`src/rtl/uart_pkg.sv`:
```
// Shared definitions for the oversampling UART receiver: FSM state encoding,
// oversample constants and the 2-of-3 majority voter.
package uart_pkg;

   localparam int OS_RATE = 16;

   localparam logic [3:0] SAMPLE_LO  = 4'd7;
   localparam logic [3:0] SAMPLE_MID = 4'd8;
   localparam logic [3:0] SAMPLE_HI  = 4'd9;

   typedef enum logic [2:0] {
      ST_IDLE  = 3'd0,
      ST_START = 3'd1,
      ST_DATA  = 3'd2,
      ST_STOP  = 3'd3,
      ST_BREAK = 3'd4
   } state_t;

   function automatic logic maj3(input logic a, input logic b, input logic c);
      return (a & b) | (a & c) | (b & c);
   endfunction

endpackage

```
`src/rtl/uart_baud_tick.sv`:
```
// Oversample tick generator: one-cycle pulse every DIV clocks. A synchronous
// clear restarts the period so the first tick lands DIV clocks after the clear.
module uart_baud_tick #(
   parameter int DIV = 10
) (
   input  logic clk,
   input  logic rst,
   input  logic clr_i,
   output logic tick_o
);

   localparam int            CW     = (DIV > 1) ? $clog2(DIV) : 1;
   localparam logic [CW-1:0] RELOAD = CW'(DIV - 1);

   logic [CW-1:0] cnt_q;
   logic [CW-1:0] cnt_d;

   // Down-counter: reload on clear or terminal count, otherwise decrement.
   always_comb begin
      cnt_d = cnt_q;
      if (clr_i || (cnt_q == '0)) begin
         cnt_d = RELOAD;
      end else begin
         cnt_d = cnt_q - 1'b1;
      end
   end

   // Counter register.
   always_ff @(posedge clk or posedge rst) begin
      if (rst) begin
         cnt_q <= '0;
      end else begin
         cnt_q <= cnt_d;
      end
   end

   assign tick_o = (cnt_q == '0) && !clr_i;

endmodule

```
`src/rtl/uart_rx_os.sv`:
```
// 16x oversampling UART receiver (8N1) with valid/ready output and
// frame-error / overrun pulses.
//
//   state    | meaning
//   ---------+-----------------------------------------------------------
//   ST_IDLE  | line idle, waiting for synchronized rx to go low
//   ST_START | validating start bit; a high majority rejects it as a glitch
//   ST_DATA  | shifting in 8 data bits, LSB first
//   ST_STOP  | sampling stop bit; high delivers the byte, low is a frame error
//   ST_BREAK | line stuck low after a frame error, waiting for rx to rise
module uart_rx_os
   import uart_pkg::*;
#(
   parameter int CLK_RATE  = 100000000,
   parameter int BAUD_RATE = 9600
) (
   input  logic       clk,
   input  logic       rst,
   input  logic       rx,
   output logic [7:0] rx_data,
   output logic       rx_valid,
   input  logic       rx_ready,
   output logic       frame_err,
   output logic       overrun
);

   // Must be at least 1 for the chosen clock / baud pair.
   localparam int DIV = CLK_RATE / (BAUD_RATE * OS_RATE);

   state_t     state_q, state_d;
   logic       rx_meta_q, rx_sync_q;
   logic [3:0] os_cnt_q, os_cnt_d;
   logic [1:0] smp_q, smp_d;
   logic [2:0] bit_cnt_q, bit_cnt_d;
   logic [7:0] shift_q, shift_d;
   logic [7:0] rx_data_q, rx_data_d;
   logic       rx_valid_q, rx_valid_d;
   logic       frame_err_q, frame_err_d;
   logic       overrun_q, overrun_d;

   logic       tick;
   logic       samp_tick, wrap_tick, bit_maj;
   logic       div_clr, bit_clr, bit_inc, shift_en, deliver, stop_bad;

   uart_baud_tick #(.DIV(DIV)) u_baud (
      .clk    (clk),
      .rst    (rst),
      .clr_i  (div_clr),
      .tick_o (tick)
   );

   // Two-flop synchronizer on the asynchronous serial line, idle high.
   always_ff @(posedge clk or posedge rst) begin
      if (rst) begin
         rx_meta_q <= 1'b1;
         rx_sync_q <= 1'b1;
      end else begin
         rx_meta_q <= rx;
         rx_sync_q <= rx_meta_q;
      end
   end

   // The third vote is the live sample taken on the os_cnt=9 tick itself.
   assign samp_tick = tick && (os_cnt_q == SAMPLE_HI);
   assign wrap_tick = tick && (os_cnt_q == 4'(OS_RATE - 1));
   assign bit_maj   = maj3(smp_q[0], smp_q[1], rx_sync_q);

   // FSM state register.
   always_ff @(posedge clk or posedge rst) begin
      if (rst) begin
         state_q <= ST_IDLE;
      end else begin
         state_q <= state_d;
      end
   end

   // FSM next-state logic.
   always_comb begin
      state_d = state_q;
      unique case (state_q)
         ST_IDLE: begin
            if (!rx_sync_q) state_d = ST_START;
         end
         ST_START: begin
            if (samp_tick && bit_maj) begin
               state_d = ST_IDLE;
            end else if (wrap_tick) begin
               state_d = ST_DATA;
            end
         end
         ST_DATA: begin
            if (wrap_tick && (bit_cnt_q == 3'd7)) state_d = ST_STOP;
         end
         ST_STOP: begin
            if (samp_tick) state_d = bit_maj ? ST_IDLE : ST_BREAK;
         end
         ST_BREAK: begin
            if (rx_sync_q) state_d = ST_IDLE;
         end
         default: state_d = ST_IDLE;
      endcase
   end

   // FSM outputs: datapath strobes decoded from the current state.
   always_comb begin
      div_clr  = 1'b0;
      bit_clr  = 1'b0;
      bit_inc  = 1'b0;
      shift_en = 1'b0;
      deliver  = 1'b0;
      stop_bad = 1'b0;
      case (state_q)
         ST_IDLE:  div_clr = !rx_sync_q;
         ST_START: bit_clr = 1'b1;
         ST_DATA: begin
            shift_en = samp_tick;
            bit_inc  = wrap_tick;
         end
         ST_STOP: begin
            deliver  = samp_tick && bit_maj;
            stop_bad = samp_tick && !bit_maj;
         end
         default: ;
      endcase
   end

   // Datapath next-state: oversample counter, vote samples, shifter, output handshake.
   always_comb begin
      os_cnt_d    = os_cnt_q;
      smp_d       = smp_q;
      bit_cnt_d   = bit_cnt_q;
      shift_d     = shift_q;
      rx_data_d   = rx_data_q;
      rx_valid_d  = rx_valid_q;
      overrun_d   = 1'b0;
      frame_err_d = stop_bad;

      if (div_clr) begin
         os_cnt_d = 4'd0;
      end else if (tick) begin
         os_cnt_d = os_cnt_q + 4'd1;
      end

      if (tick && (os_cnt_q == SAMPLE_LO))  smp_d[0] = rx_sync_q;
      if (tick && (os_cnt_q == SAMPLE_MID)) smp_d[1] = rx_sync_q;

      if (bit_clr) begin
         bit_cnt_d = 3'd0;
      end else if (bit_inc) begin
         bit_cnt_d = bit_cnt_q + 3'd1;
      end

      if (shift_en) shift_d = {bit_maj, shift_q[7:1]};

      if (rx_valid_q && rx_ready) rx_valid_d = 1'b0;

      // A pending unaccepted byte wins; a same-cycle handshake frees the slot.
      if (deliver) begin
         if (rx_valid_q && !rx_ready) begin
            overrun_d = 1'b1;
         end else begin
            rx_data_d  = shift_q;
            rx_valid_d = 1'b1;
         end
      end
   end

   // Datapath registers.
   always_ff @(posedge clk or posedge rst) begin
      if (rst) begin
         os_cnt_q    <= 4'd0;
         smp_q       <= 2'b11;
         bit_cnt_q   <= 3'd0;
         shift_q     <= 8'h00;
         rx_data_q   <= 8'h00;
         rx_valid_q  <= 1'b0;
         frame_err_q <= 1'b0;
         overrun_q   <= 1'b0;
      end else begin
         os_cnt_q    <= os_cnt_d;
         smp_q       <= smp_d;
         bit_cnt_q   <= bit_cnt_d;
         shift_q     <= shift_d;
         rx_data_q   <= rx_data_d;
         rx_valid_q  <= rx_valid_d;
         frame_err_q <= frame_err_d;
         overrun_q   <= overrun_d;
      end
   end

   assign rx_data   = rx_data_q;
   assign rx_valid  = rx_valid_q;
   assign frame_err = frame_err_q;
   assign overrun   = overrun_q;

endmodule

```
`config.mk`:
```
export PLATFORM = ihp-sg13g2
export DESIGN_NAME = uart_rx_os
export DESIGN_NICKNAME = d
export VERILOG_FILES = /design/src/rtl/uart_pkg.sv /design/src/rtl/uart_baud_tick.sv /design/src/rtl/uart_rx_os.sv
export SDC_FILE = /design/constraint.sdc
export NUM_CORES = 1
export LEC_CHECK = 0
export BUFFER_PORTS_ARGS = -buffer_cell sg13g2_buf_2
export CORE_MARGIN = 18
export CORE_UTILIZATION = 35
export DETAILED_ROUTE_END_ITERATION = 8
export PLACE_DENSITY = 0.55
export SYNTH_ARGS = -nofsm -noshare
export SYNTH_HDL_FRONTEND = slang
export SYNTH_SLANG_ARGS = --single-unit
export TNS_END_PERCENT = 100
```
`constraint.sdc`:
```
create_clock -name clk -period 1.3 [get_ports clk]
set_input_delay 0.26 -clock clk [delete_from_list [all_inputs] [get_ports clk]]
set_output_delay 0.26 -clock clk [all_outputs]
set_load 0.02 [all_outputs]
```
**Yosys cells after proc, flatten, opt, wreduce, memory -nomap -nowiden**

Index checks and enable logic that the tools add are counted.

- Bits in registers: 43
- Input bits: 4
- Output and inout port bits: 11
- Word-level logic and storage cells: 81

- $add $sub $neg: 3
- Equality and inequality tests: 14
- Mux-type cells: 24
- Bitwise operators: 6
- Reduce and logical (&&, ||, !) cells: 21

Operators with widths:

| kind | count |
|---|---|
| 2-to-1 mux 3 bit | 9 |
| one-hot mux 3 bit (5 select lines) | 1 |
| == test 4 bit (second input constant) | 3 |
| 2-to-1 mux 1 bit | 11 |
| logical AND 1 bit | 10 |
| zero test 10 bit | 1 |
| 2-to-1 mux 10 bit | 1 |
| subtractor 10 x 1 -> 10 bit (second input constant) | 1 |
| 2-to-1 mux 4 bit | 2 |
| inequality test 2 bit (second input constant) | 4 |
| == test 3 x 2 -> 1 bit (second input constant) | 2 |
| == test 3 bit (second input constant) | 2 |
| AND reduction 5 bit | 1 |
| adder 4 x 1 -> 4 bit (second input constant) | 1 |
| == test 4 x 3 -> 1 bit (second input constant) | 1 |
| zero test 1 bit | 4 |
| nonzero test 2 bit | 2 |
| adder 3 x 1 -> 3 bit (second input constant) | 1 |
| bitwise AND 1 bit | 3 |
| == test 3 x 1 -> 1 bit (second input constant) | 1 |
| zero test 3 bit | 1 |
| inequality test 3 bit (second input constant) | 1 |
| OR 1 bit | 2 |
| AND reduction 2 bit | 1 |
| 2 further kinds | 2 |

**Longest topological paths before layout**

Gate-level depths: netlist (run 1).

- Word-level depth: 8
- Mapped depth: 8
- Depth with buffers taken out: 5

**Modules after synthesis**

From an unflattened synthesis (run 1), not the netlist that was laid out.

- Cells, all modules: 176
- Area, all modules: 3576.2 um2

By module, submodules not included:

| module | times used | cells an instance | area each (um2) | seq. area each (um2) |
|---|---|---|---|---|
| uart_rx_os | 1 | 128 | 2681.7 | 1616.6 |
| uart_baud_tick | 1 | 48 | 894.5 | 489.9 |

**Worst setup path after synthesis (run 1)**

OpenSTA, ideal clock, no wires.

- Path kind: reg-to-reg
- Start point: register u_baud.cnt_q[0]
- End point: register shift_q[7]
- Library setup time: 0.122 ns
- Data arrival time: 1.287 ns
- Required time: 1.178 ns
- Slack: -0.109 ns
- Cell stages (with the launch flop): 9
- Path buffers: 3
- Period minus slack after synthesis: 1.409 ns
- Path through: dfrbpq_1 > or4_1 > buf_4 > or3_1 > buf_4 > nor4_2 > and3_1 > buf_8 > mux2_1

- Longest elaborated chain between the ends: 4

Ends and longest elaborated chain:

| item | line | RTL |
|---|---|---|
| start: declaration | uart_baud_tick.sv:15 | `logic [CW-1:0] cnt_q;` |
| start signal: assignment | uart_baud_tick.sv:33 | `cnt_q <= cnt_d;` |
| zero test 10 bit | uart_baud_tick.sv:37 | `assign tick_o = (cnt_q == '0) && !clr_i;` |
| logical AND 1 bit | uart_baud_tick.sv:37 |  |
| logical AND 1 bit | uart_rx_os.sv:64 | `assign samp_tick = tick && (os_cnt_q == SAMPLE_HI);` |
| 2-to-1 mux 1 bit | uart_rx_os.sv:112 | `case (state_q)` |
| end signal: assignment | uart_rx_os.sv:183 | `shift_q <= shift_d;` |
| end: declaration | uart_rx_os.sv:35 | `logic [7:0] shift_q, shift_d;` |

No other way between the ends.
A chain may end at the register's enable or synchronous reset.

**Worst setup path after layout (run 1)**

- Start point: register u_baud.cnt_q[4]
- End point: register bit_cnt_q[1]

- Longest elaborated chain between the ends: 5

Ends and longest elaborated chain:

| item | line | RTL |
|---|---|---|
| zero test 10 bit | uart_baud_tick.sv:37 |  |
| logical AND 1 bit | uart_baud_tick.sv:37 |  |
| logical AND 1 bit | uart_rx_os.sv:65 | `assign wrap_tick = tick && (os_cnt_q == 4'(OS_RATE - 1));` |
| 2-to-1 mux 1 bit | uart_rx_os.sv:112 |  |
| nonzero test 2 bit (no line) | -- |  |
| end signal: assignment | uart_rx_os.sv:182 | `bit_cnt_q <= bit_cnt_d;` |
| end: declaration | uart_rx_os.sv:34 | `logic [2:0] bit_cnt_q, bit_cnt_d;` |

No other way between the ends.

==> reports/results.txt, run 1 <==
status -> finished with violations
violated checks -> setup timing
final wirelength -> 5789 um
Post-Synthesis Cells -> 181
final setup fails -> 1
Nets -> 244
H-tree depth -> 3
n_taps -> 0
Worst Hold Class -> input pin to register
WS Path Type -> register to register
Global Route Usage Sum -> 4.428%
DRC marker count from the first detailed-route iteration -> 79
post-route ant nets -> 0
ant diodes -> 0
worst setup margin -> -0.01736 ns
share of the yosys chip area belonging to registers -> 58.22%
worst vdd ir -> 3.960 mV
routability cong. -> 0.4642
sw frac -> 17.56%
Die Y -> 137.7 um
Worst EP required -> 1.41 ns
# rows -> 26
num ports -> 15
Area contributors post-synth -> dfrbpq_1 58%, mux2_1 9.5%, nor2_1 3.8%
Fin. Hold Viols -> 0
Power Total -> 2.915 mW
Net Sw Power -> 0.5119 mW
vias in the first global route -> 1559
DP Wirelength -> 4204 um
minimum clock period -> 1.317 ns
share of the synthesized area in the top cell type -> 58.22%
Core Area -> 0.009954 mm2
Post-CTS Hold Buffers -> 0
Critical Path AT -> 1.43 ns
initial antenna violation count -> 0
Logic pwr share -> 11.1%
Syn Area/Cell -> 19.99 um2
total die area -> 0.01895 mm2
Post-Syn Area -> 0.003618 mm2
CTS clk-pin slew, worst paths -> 0.04 ns
leakage -> 378.1 nW
Max Freq -> 0.7591 GHz
sequential power share -> 69.6%
yosys warns -> 1
synth cell count leaders -> 43 x dfrbpq_1, 19 x mux2_1, 19 x nor2_1
initial core utilization -> 36.35%
post-synthesis net count -> 185
Layout area overhead -> 16.60%
number of vias in the routed layout -> 1472
clock power share -> 19.4%
first-pass GRT wire length -> 9338 um
ys flop type -> dfrbpq_1
clk_skew -> 0.005653 ns
relative slew slack -> 90.23%
Yosys reg bits -> 43
RSZ-0062 raised after global routing -> true
routed vias/inst -> 6.058
Residual DRC -> 0
max-fanout violation count -> 0
port bufs -> 14
total congestion overflow -> 0
fin. max-slew vios -> 0
PD cells -> 691.1 mW/mm2
filler instances -> 603
root buffer cell -> buf_4
Worst setup SP type -> register
slew at the pin closest to its max-slew limit -> 0.2450 ns
worst-skew pair later-pin latency -> 0.23 ns
largest area contributor in the netlist -> dfrbpq_1
share of cells above drive strength 1 -> 15.64%
overall die width -> 137.7 um
top-count cell post-synth -> dfrbpq_1
WL/cell -> 23.82 um
CTS max path bufs -> 2
number of buffers created by CTS -> 9
worst-path maximum fanout -> 8
CTS tree -> built
crit path capture type -> register
post-synth cell types -> 28
worst slack, placed -> -0.01129 ns
Max Cap Violations -> 0
pin count of the biggest net entering global routing -> 9
P_int -> 2.403 mW
clk sinks -> 43
post-route clock period utilization -> 101.3%
First-pass DRT Iterations -> 4
[area by class of cell]
| cell class | count | area [um2] | area share, % |
|---|---|---|---|
| Clock inverter | 5 | 27.22 | 0.6452 |
| Multi-Input combinational cell | 124 | 1433 | 33.98 |
| Timing Repair Buffer | 56 | 484.4 | 11.48 |
| Clock buffer | 9 | 130.6 | 3.097 |
| Inverter | 6 | 32.66 | 0.7742 |
| Sequential cell | 43 | 2110 | 50.02 |
[worst max-delay path: stages (launching register included)]
cell      delay, ns
dfrbpq_1       0.18
or4_1          0.21
or3_1          0.18
buf_1          0.09
buf_4          0.10
nor4_2         0.17
mux2_1         0.19
nand3b_1       0.09
[state kept, by name (all words and copies together), names as in the netlist, 2 cells and up]
name and count:
bit_cnt_q 3, os_cnt_q 4, rx_data 8, shift_q 8, state_q 3, u_baud.cnt_q 10, smp_q 2
[worst paths after layout]
kind / to / slack [ns] / from / depth (start not counted)
min in group asynchronous: shift_q[7]$_DFFE_PP0P_ / 0.32 / rst / 2
min reg2reg: rx_sync_q$_DFF_PP1_ / 0.20 / rx_meta_q$_DFF_PP1_ / 0
max reg2reg: bit_cnt_q[1]$_DFFE_PP0P_ / -0.02 / u_baud.cnt_q[4]$_DFF_PP0_ / 7
max: bit_cnt_q[1]$_DFFE_PP0P_ / -0.02 / u_baud.cnt_q[4]$_DFF_PP0_ / 7
max in group asynchronous: rx_sync_q$_DFF_PP1_ / 0.65 / rst / 4
min: rx_meta_q$_DFF_PP1_ / 0.14 / rx / 2
[layout by cell type (no fill, tap or decap), types with 3 or more instances in the layout]
| master | synthesis | layout |
|---|---|---|
| xor2_1 | 4 | 4 |
| nor3_1 | 7 | 4 |
| a21oi_1 | 3 | 3 |
| buf_1 | 5 | 35 |
| nand2_1 | 9 | 9 |
| nand3b_1 | 5 | 5 |
| buf_2 | 0 | 17 |
| mux2_1 | 19 | 19 |
| nand4_1 | 6 | 6 |
| nand3_1 | 3 | 3 |
| nor2b_1 | 6 | 6 |
| or3_1 | 5 | 5 |
| xnor2_1 | 4 | 4 |
| nand2b_1 | 7 | 7 |
| o21ai_1 | 9 | 9 |
| nor4_2 | 1 | 3 |
| nor3_2 | 0 | 3 |
| nor2_1 | 19 | 19 |
| inv_1 | 6 | 11 |
| buf_4 | 2 | 11 |
| nor4_1 | 6 | 4 |
| dfrbpq_1 | 43 | 41 |
| and2_1 | 3 | 3 |
[through the flow]
step	setup TNS [ns]	utilization, %	std cells	area (um2)	hold WS (ns)
final	-0.01736	42.38	243	4218	0.1355
after global routing	-1.074	42.38	243	4218	0.1078
after CTS	-0.08476	41.56	239	4137	0.1176
after detailed placement	-0.01183	39.90	224	3972	0.1892
after global placement	-0.01366	39.90	224	3972	0.1853
after floorplan	-0.6506	-	181	3640	0.1836
[what timing repair did]
action | CTS | global route
cloned | 0 | 0
setup endpoints to repair | 11 | 33
gates resized for setup | 0 | 8
pin swaps | 1 | 9
setup buffers | 1 | 4
[cells by family (layout without fill, tap and decap cells)]
family | count (synthesis) | in the layout | synth area share (%)
buffers and inverters | 14 | 76 | 3.360
multiplexers | 19 | 19 | 9.529
AO/OA/AOI/OAI | 14 | 14 | 3.761
XOR/XNOR | 8 | 8 | 3.210
AND/OR/NAND/NOR | 83 | 83 | 21.92
flip-flops | 43 | 43 | 58.22
[power by group through the flow]
stage | Sequential (mW) | Combinational (mW) | Clock (mW)
final | 2.03 | 0.322 | 0.564
after global routing | 2.04 | 0.360 | 0.643
after global placement | 2.05 | 0.291 | 0
after floorplan | 2.06 | 0.199 | 0
after detailed placement | 2.05 | 0.294 | 0
after CTS | 2.03 | 0.300 | 0.588
[layer usage]
| layer | routed length [um] | share of wire [%] | GRT usage [%] |
|---|---|---|---|
| Metal5 | 0 | 0 | 0 |
| Metal4 | 191 | 3.3 | 0 |
| Metal3 | 2438 | 42 | 7.250 |
| Metal2 | 3159 | 55 | 10.91 |
(Power assumes the default switching activity.)
==> run 2, diff against run 1 <==
Settings changed: RECOVER_POWER set to 100.
==> reports/results.txt, run 2 (same netlist as run 1, synthesis figures left out) <==
share of cells above drive strength 1 -> 10.29%
Largest Register -> u_baud.cnt_q
clock power share -> 19.3%
overall die width -> 137.7 um
fin. max-slew vios -> 0
ant diodes -> 0
sequential power share -> 69.7%
Core Area -> 0.009954 mm2
WL/cell -> 23.76 um
Worst Hold Class -> input pin to register
num ports -> 15
FF-to-FF Start -> u_baud.cnt_q[4]$_DFF_PP0_
DP Wirelength -> 4204 um
Worst EP required -> 1.41 ns
post-route core utilization -> 42.09%
post-route clock period utilization -> 102.6%
pin count of the biggest net entering global routing -> 9
port bufs -> 14
crit path cell chain -> or4_1 -> or3_1 -> nor4_2 -> and3_1 -> buf_8 -> mux2_1
n_taps -> 0
Layout area overhead -> 15.80%
CTS tree -> built
crit path from -> u_baud.cnt_q[4]$_DFF_PP0_
Net Sw Power -> 0.5097 mW
relative slew slack -> 90.39%
clk_skew -> 0.005467 ns
routability cong. -> 0.4642
Critical Path AT -> 1.45 ns
Max Cap Violations -> 0
Metal3 wire length -> 2482 um
reg2reg setup slack -> -0.03 ns
root buffer cell -> buf_4
WS Path Type -> register to register
Logic pwr share -> 11.0%
Global Route Usage Sum -> 4.428%
First-pass DRT Iterations -> 4
max reg flops -> 10
Hold Crit Start -> rx
worst setup margin -> -0.03408 ns
Post-CTS Hold Buffers -> 0
Max Used Layer -> Metal4
total congestion overflow -> 0
CTS max path bufs -> 2
worst-path maximum fanout -> 8
final setup fails -> 9
violated checks -> setup timing
leakage -> 377.2 nW
# rows -> 26
vias in the first global route -> 1559
Max Freq -> 0.7496 GHz
dpl cells -> 224
CTS clk-pin slew, worst paths -> 0.04 ns
Nets -> 244
most common cell after layout, fill and taps aside -> buf_1
first-pass GRT wire length -> 9338 um
Layout Cells excl Fill -> 243
most frequent cells in the layout -> 48 x buf_1, 41 x dfrbpq_1, 19 x nor2_1, 19 x mux2_1, 11 x inv_1
DR WL Metal4 -> 98 um
Die Y -> 137.7 um
Worst setup SP type -> register
PD cells -> 695.0 mW/mm2
number of buffers created by CTS -> 9
initial core utilization -> 36.35%
crit path capture type -> register
Crit path largest cell delay -> 0.22 ns
Metal2 WL -> 3191 um
max-fanout violation count -> 0
P_int -> 2.402 mW
RSZ-0062 raised after global routing -> true
clk sinks -> 43
post-route ant nets -> 0
sw frac -> 17.51%
DRC marker count from the first detailed-route iteration -> 70
worst slack, placed -> -0.01129 ns
total die area -> 0.01895 mm2
slew at the pin closest to its max-slew limit -> 0.2409 ns
status -> finished with violations
H-tree depth -> 3
slowest CP cell -> nor4_2
Hold WS -> 0.1360 ns
Residual DRC -> 0
number of vias in the routed layout -> 1492
worst vdd ir -> 4.128 mV
Fin. Hold Viols -> 0
routed vias/inst -> 6.140
worst-skew pair later-pin latency -> 0.23 ns
minimum clock period -> 1.334 ns
final wirelength -> 5773 um
initial antenna violation count -> 0
run 2: per-layer routing:
layer   vias up  GRT usage (%)
Metal3       22          7.250
Metal1      792              -
Metal4        0              0
Metal5        -              0
Metal2      678          10.91
run 2: path summary, 6_finish.rpt:
check                                         end  depth (start not counted)
max in group asynchronous     rx_sync_q$_DFF_PP1_                          4
min in group asynchronous  shift_q[7]$_DFFE_PP0P_                          2
max reg2reg                shift_q[5]$_DFFE_PP0P_                          6
min reg2reg                   rx_sync_q$_DFF_PP1_                          0
max                        shift_q[5]$_DFFE_PP0P_                          6
min                           rx_meta_q$_DFF_PP1_                          2
run 2: layout make-up:
type,count,area [um2]
fillers,615,5764
inverters,6,32.66
repair buffers,56,455.4
clock buffers,9,130.6
clock inverters,5,27.22
flip-flops and latches,43,2110
multi-input cells,124,1433
run 2: power groups by stage:
stage / Clock, mW / Combinational, mW / Sequential, mW
after floorplan: 0 / 0.199 / 2.06
after global routing: 0.643 / 0.358 / 2.04
after global placement: 0 / 0.291 / 2.05
after detailed placement: 0 / 0.294 / 2.05
after CTS: 0.588 / 0.300 / 2.03
final: 0.563 / 0.321 / 2.03
run 2: what timing repair did:
item                       CTS  global route
resized for setup            0             8
setup endpoints to repair   11            33
hold endpoints to repair     0             0
pin swaps                    1             9
setup buffers                1             4
run 2: critical path, delay by kind of cell (launching register included):
| kind | cells | cell delay, ns |
|---|---|---|
| AND/OR/NAND/NOR | 4 | 0.79 |
| flip-flops | 1 | 0.18 |
| multiplexers | 1 | 0.15 |
| buffers and inverters | 1 | 0.09 |
run 2: metrics by stage:
step | setup TNS [ns] | power (mW) | area (um2)
2_1_floorplan | -0.6506 | 2.258 | 3640
3_3_place_gp | -0.01366 | 2.339 | 3972
3_5_place_dp | -0.01183 | 2.343 | 3972
4_1_cts | -0.08476 | 2.915 | 4137
5_1_grt | -1.074 | 3.036 | 4189
6_report | -0.2627 | 2.912 | 4189
